### src/rtl/alu_issue_wb.sv
// Register-file, PSW and sequencing stage around an external combinational ALU.
// One instruction is in flight at a time: IDLE -> OPER -> EXEC -> WB -> IDLE.
module alu_issue_wb #(
  parameter int unsigned NREG = 8,
  parameter int unsigned DW   = 16
) (
  input  logic          clk,
  input  logic          rst,
  input  logic          dec_valid,
  output logic          dec_ready,
  input  logic [4:0]    dec_instr,
  input  logic          dec_rc,
  input  logic [2:0]    dec_src,
  input  logic [2:0]    dec_dst,
  input  logic          dec_psw_upd,
  output logic [DW-1:0] alu_op1,
  output logic [DW-1:0] alu_op2,
  output logic [5:0]    alu_instr,
  output logic          alu_opt,
  output logic [15:0]   alu_psw_i,
  input  logic [DW-1:0] alu_result,
  input  logic [15:0]   alu_psw_o,
  output logic          wb_done,
  output logic          illegal,
  output logic [15:0]   psw,
  input  logic [2:0]    dbg_addr,
  output logic [DW-1:0] dbg_data
);

  typedef enum logic [1:0] {StIdle, StOper, StExec, StWb} state_e;

  state_e        state_q;
  logic [DW-1:0] rf_q [NREG];
  logic [DW-1:0] res_q;
  logic [15:0]   psw_q;
  logic [4:0]    instr_q;
  logic          rc_q;
  logic [2:0]    src_q;
  logic [2:0]    dst_q;
  logic          upd_q;

  logic          is_illegal;
  logic          no_reg_write;

  // Constant table selected when rc is set.
  function automatic logic [DW-1:0] const_val(input logic [2:0] idx);
    logic [DW-1:0] v;
    unique case (idx)
      3'd0:    v = '0;
      3'd1:    v = DW'(1);
      3'd2:    v = DW'(2);
      3'd3:    v = DW'(4);
      3'd4:    v = DW'(8);
      3'd5:    v = DW'(16);
      3'd6:    v = DW'(32);
      default: v = '1;
    endcase
    return v;
  endfunction

  // Decode of the latched op code for the write-back stage.
  always_comb begin
    is_illegal   = (instr_q[4:2] == 3'b111);
    // cmp (0101x) and bit (1001x) only update flags
    no_reg_write = is_illegal || (instr_q[4:1] == 4'b0101) || (instr_q[4:1] == 4'b1001);
  end

  // Sequencer, register file, PSW and registered ALU operands.
  always_ff @(posedge clk) begin
    if (rst) begin
      state_q <= StIdle;
      for (int i = 0; i < int'(NREG); i++) rf_q[i] <= '0;
      psw     <= '0;
      res_q   <= '0;
      psw_q   <= '0;
      alu_op1 <= '0;
      alu_op2 <= '0;
      instr_q <= '0;
      rc_q    <= 1'b0;
      src_q   <= '0;
      dst_q   <= '0;
      upd_q   <= 1'b0;
      wb_done <= 1'b0;
      illegal <= 1'b0;
    end else begin
      wb_done <= 1'b0;
      illegal <= 1'b0;
      unique case (state_q)
        StIdle: begin
          if (dec_valid) begin
            instr_q <= dec_instr;
            rc_q    <= dec_rc;
            src_q   <= dec_src;
            dst_q   <= dec_dst;
            upd_q   <= dec_psw_upd;
            state_q <= StOper;
          end
        end
        StOper: begin
          // Both operands read the pre-instruction register contents.
          alu_op1 <= rf_q[dst_q];
          alu_op2 <= rc_q ? const_val(src_q) : rf_q[src_q];
          state_q <= StExec;
        end
        StExec: begin
          res_q   <= alu_result;
          psw_q   <= alu_psw_o;
          wb_done <= 1'b1;
          illegal <= is_illegal;
          state_q <= StWb;
        end
        StWb: begin
          if (!no_reg_write) rf_q[dst_q] <= res_q;
          // ALU already passes PSW through when the update option is clear.
          if (!is_illegal) psw <= psw_q;
          state_q <= StIdle;
        end
        default: state_q <= StIdle;
      endcase
    end
  end

  // Handshake and pass-through outputs.
  always_comb begin
    dec_ready = (state_q == StIdle) && !rst;
    alu_instr = {1'b0, instr_q};
    alu_opt   = upd_q;
    alu_psw_i = psw;
    dbg_data  = rf_q[dbg_addr];
  end

endmodule

### config.mk
export PLATFORM = asap7
export DESIGN_NAME = alu_issue_wb
export DESIGN_NICKNAME = d
export VERILOG_FILES = /design/src/rtl/alu_issue_wb.sv
export SDC_FILE = /design/constraint.sdc
export NUM_CORES = 1
export LEC_CHECK = 0
export BUFFER_PORTS_ARGS = -buffer_cell BUFx2_ASAP7_75t_R
export CAP_MARGIN = 40
export CORE_MARGIN = 1
export CORE_UTILIZATION = 40
export CORNER = BC
export CTS_CLUSTER_SIZE = 25
export DETAILED_ROUTE_END_ITERATION = 8
export GPL_ROUTABILITY_DRIVEN = 0
export MAX_ROUTING_LAYER = M5
export PLACE_DENSITY = 0.58
export SETUP_SLACK_MARGIN = 50.0
export SLEW_MARGIN = 20
export SYNTH_ARGS = -nofsm -noshare
export SYNTH_HDL_FRONTEND = slang
export SYNTH_SLANG_ARGS = --single-unit
### constraint.sdc
# times in ps, capacitances in fF
create_clock -name clk -period 340 [get_ports clk]
set_input_delay 17 -clock clk [delete_from_list [all_inputs] [get_ports clk]]
set_output_delay 17 -clock clk [all_outputs]
set_load 1 [all_outputs]
==> impl_metrics.py, run 1 <==
metrics = {
    "clock_network": {
        "cts_tree": "done",
        "holdBufCountCts": 140,
        "cts_buffers": 14,
        "clockBufferDepth": 3,
        "post_cts_resize_count": 0,
        "numClockSinks": 228,
        "ctsHtreeMaxLevel": 1,
        "clk_pin_slew_worst_paths_ps": 15,
        "post-cts-setup-buffers": 0,
        "insertion_delay_ps": 65,
        "clk_root_buffer_cell": "BUFx8",
    },
    "placed_design": {
        "port_buffers": 139,
        "dp_cells": 1658,
        "dpl.hpwl_um": 3689,
    },
    "worst_setup_path": {
        "critPathCapture": "rf_q[3][12]",
        "cp.arrival_ps": 314,
        "regToRegStartpoint": "instr_q[3]",
        "critical_path_class": "flop to flop",
        "cp-startpoint": "instr_q[3]",
        "r2r_cells": 5,
        "critPathLaunchType": "flop",
        "cp.required_ps": 394,
        "endpoint_kind": "flop",
        "r2r_end": "rf_q[3][12]",
        "cp_max_fo": 32,
        "regToRegSetupSlack_ps": 80,
    },
    "pwr": {
        "power_leakage_uw": 0.1362,
        "finalPower_uw": 2470,
        "ir_drop_mv": 6.575,
        "power_density_mw_per_mm2": 11880,
    },
    "layout": {
        "syn2layout_area_growth_pct": 10.68,
        "final_cells": 1822,
        "fillCellCount": 2330,
        "drive_gt1_share_pct": 41.83,
        "nets": 1708,
        "diodes": 0,
    },
    "synth": {
        "avgSynthCellArea_sq_um": 0.1251,
        "synthDistinctLibCells": 43,
        "syn_nets": 1552,
        "yosysSeqAreaShare_pct": 35.40,
        "synth_ff_type": "DFFHQNx1",
        "syn_area_sq_um": 187.8,
        "ys_warn_count": 1,
        "synth_seq_cells": 228,
        "synth-async-reset-ratio_pct": 0,
        "syn_inst": 1501,
    },
    "drt": {
        "via_per_inst": 8.241,
        "drt-m2-wl_um": 2290,
        "wl_m4_um": 491,
        "via_count": 15020,
        "ant_nets": 0,
        "drt_iter0_drc": 522,
        "wl_per_cell_um": 3.086,
        "firstDrtPassIters": 4,
        "wl_m3_um": 2673,
        "drcViolationCount": 0,
        "wl_um": 5622,
    },
    "floorplan": {
        "fp.dieW_um": 23.67,
        "io_pins": 141,
        "num_rows": 79,
        "die-area_sq_um": 560.1,
        "die_h_um": 23.67,
        "floorplan.initialDensity_pct": 40.76,
        "core-area_sq_um": 460.7,
    },
    "timing": {
        "finClkSkew_ps": 6.666,
        "setup_viol_count_final": 0,
        "period_share_pct": 76.49,
        "worst_slew_pin_slew_ps": 190.6,
        "report.final.slew_viol_count": 0,
        "rsz0062_at_grt": "no",
        "tns_ps": 0,
        "fmax_mhz": 3845,
        "hold_violations": 0,
        "slew_headroom_pct": 40.44,
        "hold_slack_ps": 5.729,
        "period_needed_ps": 260.1,
    },
    "hold_path": {
        "hold_class": "input port to flop",
    },
    "global_route": {
        "grt.overflow.total": 0,
        "first_global_vias": 12850,
        "grt_pass1_wl_um": 8018,
        "grt_max_degree": 85,
        "track_usage_pct": 15.07,
    },
    "outcome": {
        "status": "complete, no violations",
    },
    "job": {
        "maxCapViolations": 0,
    },
}
[critical path, cell delays in order (launching register included)]
cell      delay (ps)
DFFHQNx1          47
OR3x1             61
NAND2x2           29
OR5x1             22
BUFx3             40
OA21x2            28
[cell type report]
cell class,count,area [sq um],share of cell area [%]
Sequential cell,228,66.48,31.99
Tap cell,158,4.607,2.217
Multi-Input combinational cell,954,100.6,48.39
Inverter,152,6.678,3.213
Tie cell,1,0.04374,0.02104
Clock inverter,5,0.7144,0.3437
Clock buffer,18,5.278,2.539
Timing Repair Buffer,306,23.47,11.29
[Yosys cell counts (26+ instances only)]
| master | instances | area (sq um) |
|---|---|---|
| OA211x2 | 129 | 15.05 |
| INVx1 | 151 | 6.605 |
| OR2x2 | 26 | 2.274 |
| DFFHQNx1 | 228 | 66.48 |
| OR3x1 | 114 | 9.973 |
| AO21x1 | 153 | 13.38 |
| BUFx2 | 131 | 9.550 |
| OAI21x1 | 134 | 15.63 |
| NAND2x1 | 75 | 6.561 |
| AND2x2 | 90 | 7.873 |
| AO221x1 | 26 | 3.791 |
| OA21x2 | 76 | 7.757 |
[cells by family after synthesis]
| kind of cell | Yosys count | share of synthesized area [%] |
|---|---|---|
| AO/OA/AOI/OAI | 609 | 36.92 |
| XOR/XNOR | 3 | 0.2562 |
| buffers and inverters | 318 | 11.02 |
| flip-flops | 228 | 35.40 |
| other | 1 | 0.02329 |
| AND/OR/NAND/NOR | 342 | 16.38 |
[state kept, by name, summed over array words and instances, names as in the netlist, named ones only]
register and cells:
rc_q 1, alu_psw_i 16, rf_q 128, state_q 2
res_q 16, src_q 3, alu_op2 16, psw_q 16
alu_op1 16, illegal 1, alu_opt 1, wb_done 1
dst_q 3, instr_q 5
[how the worst min path moves through the flow]
stage,depth (start not counted),start,slack [ps],endpoint
floorplan,1,dec_valid,28,state_q[0]
global placement,2,alu_psw_o[15],39,psw_q[15]
detailed placement,2,alu_psw_o[15],39,psw_q[15]
CTS,4,rst,3,alu_op2[5]
global route,5,alu_psw_o[15],4,psw_q[15]
finish,4,rst,6,alu_op2[5]
[stage by stage]
| stage | util, % | setup slack [ps] | instance area [sq um] |
|---|---|---|---|
| final | 45.11 | 79.92 | 207.9 |
| after global routing | 45.11 | 72.01 | 207.9 |
| after CTS | 45.04 | 86.20 | 207.5 |
| after detailed placement | 41.53 | 85.26 | 191.3 |
| after global placement | 41.46 | 88.55 | 191.0 |
| after floorplan | - | 144.6 | 187.8 |
[where the power goes]
| part | switching [uW] | internal, uW | leakage (uW) |
|---|---|---|---|
| registers | 46.2 | 1060 | 0.0374 |
| clock network | 392 | 452 | 0.00568 |
| logic | 256 | 261 | 0.0931 |
| total | 694 | 1780 | 0.136 |
[per-layer routing]
| metal | share of wire [%] | vias to the layer above | global-route usage (%) |
|---|---|---|---|
| M4 | 8.7 | 160 | 2.164 |
| M6 | 0 | 0 | - |
| M1 | - | 5548 | - |
| M7 | 0 | - | - |
| M2 | 41 | 8338 | 28.76 |
| M5 | 3.0 | 0 | 1.956 |
| M3 | 48 | 970 | 23.28 |
[layout by cell type (no fill, tap or decap), drive strengths merged, types with 76 or more instances in the layout]
master	n
BUF	324
OAI21	134
AO21	153
AND2	90
OA211	129
DFFHQN	228
OR3	115
INV	156
NAND2	78
OA21	76
Note: power is estimated with default switching activity, not from simulation.
==> inputs of run 2 (changes only) <==
==> constraint.sdc (replaced) <==
# times in ps, capacitances in fF
create_clock -name clk -period 240 [get_ports clk]
set_input_delay 12 -clock clk [delete_from_list [all_inputs] [get_ports clk]]
set_output_delay 12 -clock clk [all_outputs]
set_load 1 [all_outputs]
==> run 2 against run 1 <==
Global-route usage up 2.2 points. Worst setup slack worse by 57 ps. Register-to-register slack worse by 57 ps. Fmax up 20%. Total power up 48%. Sequential share of layout area down 3.9 points. Count of clock-buffer cells in the layout up 3.
==> impl_metrics.py, run 2 (synthesized netlist as in run 1, its figures left out) <==
metrics = {
    "outcome": {
        "status": "complete, no violations",
    },
    "floorplan": {
        "fp.dieW_um": 23.67,
        "core-area_sq_um": 460.7,
        "floorplan.initialDensity_pct": 40.76,
        "die_h_um": 23.67,
        "die-area_sq_um": 560.1,
        "io_pins": 141,
        "num_rows": 79,
    },
    "placed_design": {
        "dpl.hpwl_um": 3902,
        "dpl-instance-area_sq_um": 194.2,
        "port_buffers": 139,
    },
    "worst_setup_path": {
        "path_buf_inv": 2,
        "cpPeakStageDelay_ps": 51,
        "crit_slowest_cell": "OR5x2",
        "regToRegSetupSlack_ps": 23,
        "cp.depth": 7,
        "cp.arrival_ps": 272,
        "cp.required_ps": 295,
        "endpoint_kind": "flop",
        "cp_max_fo": 6,
        "critPathLaunchType": "flop",
        "critical-path-top-delay-family": "simple AND/OR/NAND/NOR gates",
        "critical_path_class": "flop to flop",
        "cp_cell_sequence": "XNOR2x2, NOR3x1, OR5x2, BUFx6f, BUFx12f, OAI21x1, OA21x2",
        "r2r_cells": 7,
    },
    "clock_network": {
        "ctsHtreeMaxLevel": 1,
        "cts_buffers": 14,
        "numClockSinks": 228,
        "clk_pin_slew_worst_paths_ps": 15,
        "insertion_delay_ps": 67,
        "clk_root_buffer_cell": "BUFx8",
        "cts_tree": "done",
        "clockBufferDepth": 3,
    },
    "pwr": {
        "finalPower_uw": 3657,
        "power_leakage_uw": 0.1835,
        "ir_drop_mv": 6.778,
        "power_density_mw_per_mm2": 15410,
    },
    "global_route": {
        "grt_pass1_wl_um": 9031,
        "first_global_vias": 14280,
        "grt_max_degree": 88,
        "track_usage_pct": 17.24,
        "grt.overflow.total": 0,
    },
    "layout": {
        "final_common_cell": "BUFx2",
        "drive_gt1_share_pct": 50.27,
        "mostFrequentLayoutCells": "271 x BUFx2, 215 x DFFHQNx1, 161 x BUFx3",
        "syn2layout_area_growth_pct": 26.36,
        "diodes": 0,
        "largest_register_ffs": 128,
        "largest_register": "rf_q",
        "nets": 1925,
        "fin_area_sq_um": 237.3,
    },
    "timing": {
        "slew_headroom_pct": 23.66,
        "setup_viol_count_final": 0,
        "period_share_pct": 90.49,
        "rsz0062_at_grt": "yes",
        "tns_ps": 0,
        "period_needed_ps": 217.2,
        "report.final.slew_viol_count": 0,
        "hold_violations": 0,
        "fmax_mhz": 4604,
        "worst_slew_pin_slew_ps": 244.3,
        "finClkSkew_ps": 7.243,
    },
    "drt": {
        "wl_um": 6603,
        "drt_iter0_drc": 512,
        "drcViolationCount": 0,
        "ant_nets": 0,
        "wl_per_cell_um": 3.237,
        "via_count": 16800,
        "via_per_inst": 8.234,
        "firstDrtPassIters": 4,
    },
    "hold_path": {
        "hold_class": "input port to flop",
        "hold_depth": 5,
    },
    "job": {
        "maxCapViolations": 0,
    },
}
## run 2: metal layers
layer,wire length [um],global-route usage [%]
M3,3092,26.44
M7,0,-
M2,2317,31.28
M4,933,4.079
M6,0,-
M5,259,2.658
## run 2: cell type report
| class | instances | area (sq um) |
|---|---|---|
| clock buffers | 21 | 5.380 |
| well taps | 158 | 4.607 |
| tie cells | 1 | 0.04374 |
| inverters | 152 | 6.867 |
| clock inverters | 3 | 0.2916 |
| multi-input cells | 962 | 104.7 |
| fillers | 2344 | 223.4 |
| repair buffers | 515 | 48.68 |
| flip-flops and latches | 228 | 66.67 |
## run 2: timing repair
action / 4_1_cts / 5_1_grt
pin swaps: 126 / 63
hold buffers: 146 / 0
gates resized for setup: 144 / 83
endpoints found under the hold margin: 55 / 0
endpoints found under the setup margin: 171 / 194
setup buffers: 125 / 28
gates cloned: 21 / 10
## run 2: worst paths after layout
| check | end | start |
|---|---|---|
| max | rf_q[3][7] | instr_q[3] |
| min | psw_q[8] | alu_psw_o[8] |
| max reg2reg | rf_q[3][7] | instr_q[3] |
| min reg2reg | alu_op1[15] | alu_op1[15] |
## run 2: worst min-delay path, stage by stage
cell and delay [ps]:
BUFx2 10, BUFx2 12, BUFx2 12, OA211x2 20
BUFx2 13
## run 2: stage by stage
step | hold WS (ps) | utilization (%) | setup slack, ps | cells
after floorplan | 22.71 | - | 47.55 | 1501
after CTS | 0.05967 | 49.83 | 30.34 | 2002
after global routing | 0.3107 | 51.50 | 20.18 | 2040
after detailed placement | 34.61 | 42.15 | 28.94 | 1686
final | 1.916 | 51.50 | 22.82 | 2040
after global placement | 34.45 | 42.15 | 30.89 | 1686
## run 2: power by group
group,switching (uW),leakage (uW),total (uW),internal (uW)
clock,551,0.00550,1180,631
sequential,66.8,0.0380,1570,1510
combinational,418,0.140,900,481
total,1040,0.184,3660,2620
==> inputs of run 3 (changes only) <==
--- a/config.mk
+++ b/config.mk
@@ -14,7 +14,6 @@
 export DETAILED_ROUTE_END_ITERATION = 8
 export GPL_ROUTABILITY_DRIVEN = 0
 export MAX_ROUTING_LAYER = M5
-export PLACE_DENSITY = 0.58
 export SETUP_SLACK_MARGIN = 50.0
 export SLEW_MARGIN = 20
 export SYNTH_ARGS = -nofsm -noshare
==> constraint.sdc (replaced) <==
# times in ps, capacitances in fF
create_clock -name clk -period 200 [get_ports clk]
set_input_delay 10 -clock clk [delete_from_list [all_inputs] [get_ports clk]]
set_output_delay 10 -clock clk [all_outputs]
set_load 1 [all_outputs]
==> run 3 against run 2 <==
The run now ends with setup timing unresolved. Non-clock buffer count rose by 96. Register-to-register slack got worse by 30 ps. Via count rose by 2.2%. Highest routed layer unchanged.
==> impl_metrics.py, run 3 (synthesized netlist as in run 1, its figures left out) <==
metrics = {
    "floorplan": {
        "io_pins": 141,
        "num_rows": 79,
        "die-area_sq_um": 560.1,
        "die_h_um": 23.67,
        "floorplan.initialDensity_pct": 40.76,
        "fp.dieW_um": 23.67,
        "core-area_sq_um": 460.7,
    },
    "layout": {
        "final_common_cell": "BUFx2",
        "final_cells": 2137,
        "largest_register": "rf_q",
        "drive_gt1_share_pct": 53.66,
        "fin_util_pct": 54.17,
        "fin_area_sq_um": 249.6,
        "diodes": 0,
        "largest_register_ffs": 128,
        "nets": 2022,
        "mostFrequentLayoutCells": "296 x BUFx2, 210 x DFFHQNx1, 193 x BUFx3",
        "fillCellCount": 2310,
        "syn2layout_area_growth_pct": 32.91,
    },
    "timing": {
        "rsz0062_at_grt": "yes",
        "fmax_mhz": 4768,
        "period_share_pct": 104.9,
        "period_needed_ps": 209.7,
        "finClkSkew_ps": 5.998,
        "hold_violations": 0,
        "fin_ws_ps": -9.738,
        "worst_slew_pin_slew_ps": 175.5,
        "slew_headroom_pct": 45.15,
        "setup_viol_count_final": 55,
        "report.final.slew_viol_count": 0,
    },
    "outcome": {
        "violations": "setup timing",
        "status": "finished, violations left",
    },
    "global_route": {
        "first_global_vias": 14900,
        "grt_max_degree": 74,
        "track_usage_pct": 17.61,
        "grt_pass1_wl_um": 9260,
        "grt.overflow.total": 0,
    },
    "worst_setup_path": {
        "critical_path_class": "flop to output pin",
        "endpoint_kind": "output pin",
        "cp.required_ps": 190,
        "critPathLaunchType": "flop",
        "cp.arrival_ps": 200,
        "cp-startpoint": "rf_q[6][3]",
        "cp_max_fo": 2,
    },
    "drt": {
        "wl_per_cell_um": 3.092,
        "via_per_inst": 8.034,
        "drt_iter0_drc": 426,
        "via_count": 17170,
        "wl_um": 6607,
        "drcViolationCount": 0,
        "firstDrtPassIters": 4,
        "ant_nets": 0,
    },
    "placed_design": {
        "dpl-instance-area_sq_um": 202.9,
        "dp_cells": 1749,
        "port_buffers": 139,
        "dpl.hpwl_um": 4056,
    },
    "clock_network": {
        "numClockSinks": 228,
        "cts_tree": "done",
        "clk_root_buffer_cell": "BUFx8",
        "clk_pin_slew_worst_paths_ps": 15,
        "clockBufferDepth": 3,
        "insertion_delay_ps": 65,
        "cts_buffers": 14,
        "ctsHtreeMaxLevel": 1,
    },
    "job": {
        "maxCapViolations": 0,
    },
    "pwr": {
        "power_leakage_uw": 0.1997,
        "ir_drop_mv": 7.543,
        "power_density_mw_per_mm2": 17670,
    },
    "hold_path": {
        "hold_class": "input port to flop",
        "worstHoldStart": "alu_result[1]",
    },
}
[run 3: cell types whose count changed in the layout (fill, tap and decap cells not counted), sizes merged]
cell	delta
BUF	+94
INV	+2
OR2	-2
AND2	+1
AND3	+1
AND4	+1
[run 3: power by group]
part,leakage [uW],internal (uW),switching [uW]
clock,0.00491,662,661
combinational,0.157,674,562
sequential,0.0382,1810,42.6
[run 3: what timing repair did]
item,CTS,global route
setup endpoints to repair,247,249
endpoints found under the hold margin,57,10
pin swaps,151,83
cloned,36,6
setup buffers,132,18
resized for setup,228,56
hold buffers,161,11
[run 3: area by class of cell]
type	instances	area [sq um]	share of cell area, %
Clock buffer	19	4.709	1.887
Clock inverter	5	0.4374	0.1752
Inverter	152	7.115	2.851
Multi-Input combinational cell	963	105.7	42.37
Sequential cell	228	66.75	26.74
Tap cell	158	4.607	1.846
Tie cell	1	0.04374	0.01752
Timing Repair Buffer	611	60.19	24.11
[run 3: worst max-delay path, cell delays in order (launching register included)]
cell      delay (ps)
DFFHQNx2          51
INVx2              6
OA211x2           21
OR3x1             22
OA21x2            17
BUFx3             15
[run 3: final timing paths]
kind	depth (start not counted)	slack, ps	end
min reg2reg	1	41	alu_op1[0]
min	5	4	res_q[1]
max	5	-10	dbg_data[3]
max reg2reg	8	-7	alu_op2[13]
[run 3: per-layer routing]
layer	track usage (%)	routed length, um
M6	-	0
M4	4.715	931
M5	2.902	253
M7	-	0
M2	31.05	2310
M3	27.21	3111
[run 3: metrics by stage]
step / hold slack [ps] / total power (uW) / setup WS [ps] / setup TNS, ps
after global routing: 0.02045 / 4496 / -14.33 / -427.1
after CTS: 0.03039 / 4344 / -8.673 / -55.76
after detailed placement: 32.47 / 2819 / 1.948 / 0
after floorplan: 20.71 / 2628 / 7.656 / 0
after global placement: 32.21 / 2815 / 2.300 / 0
final: 3.553 / 4411 / -9.738 / -158.4
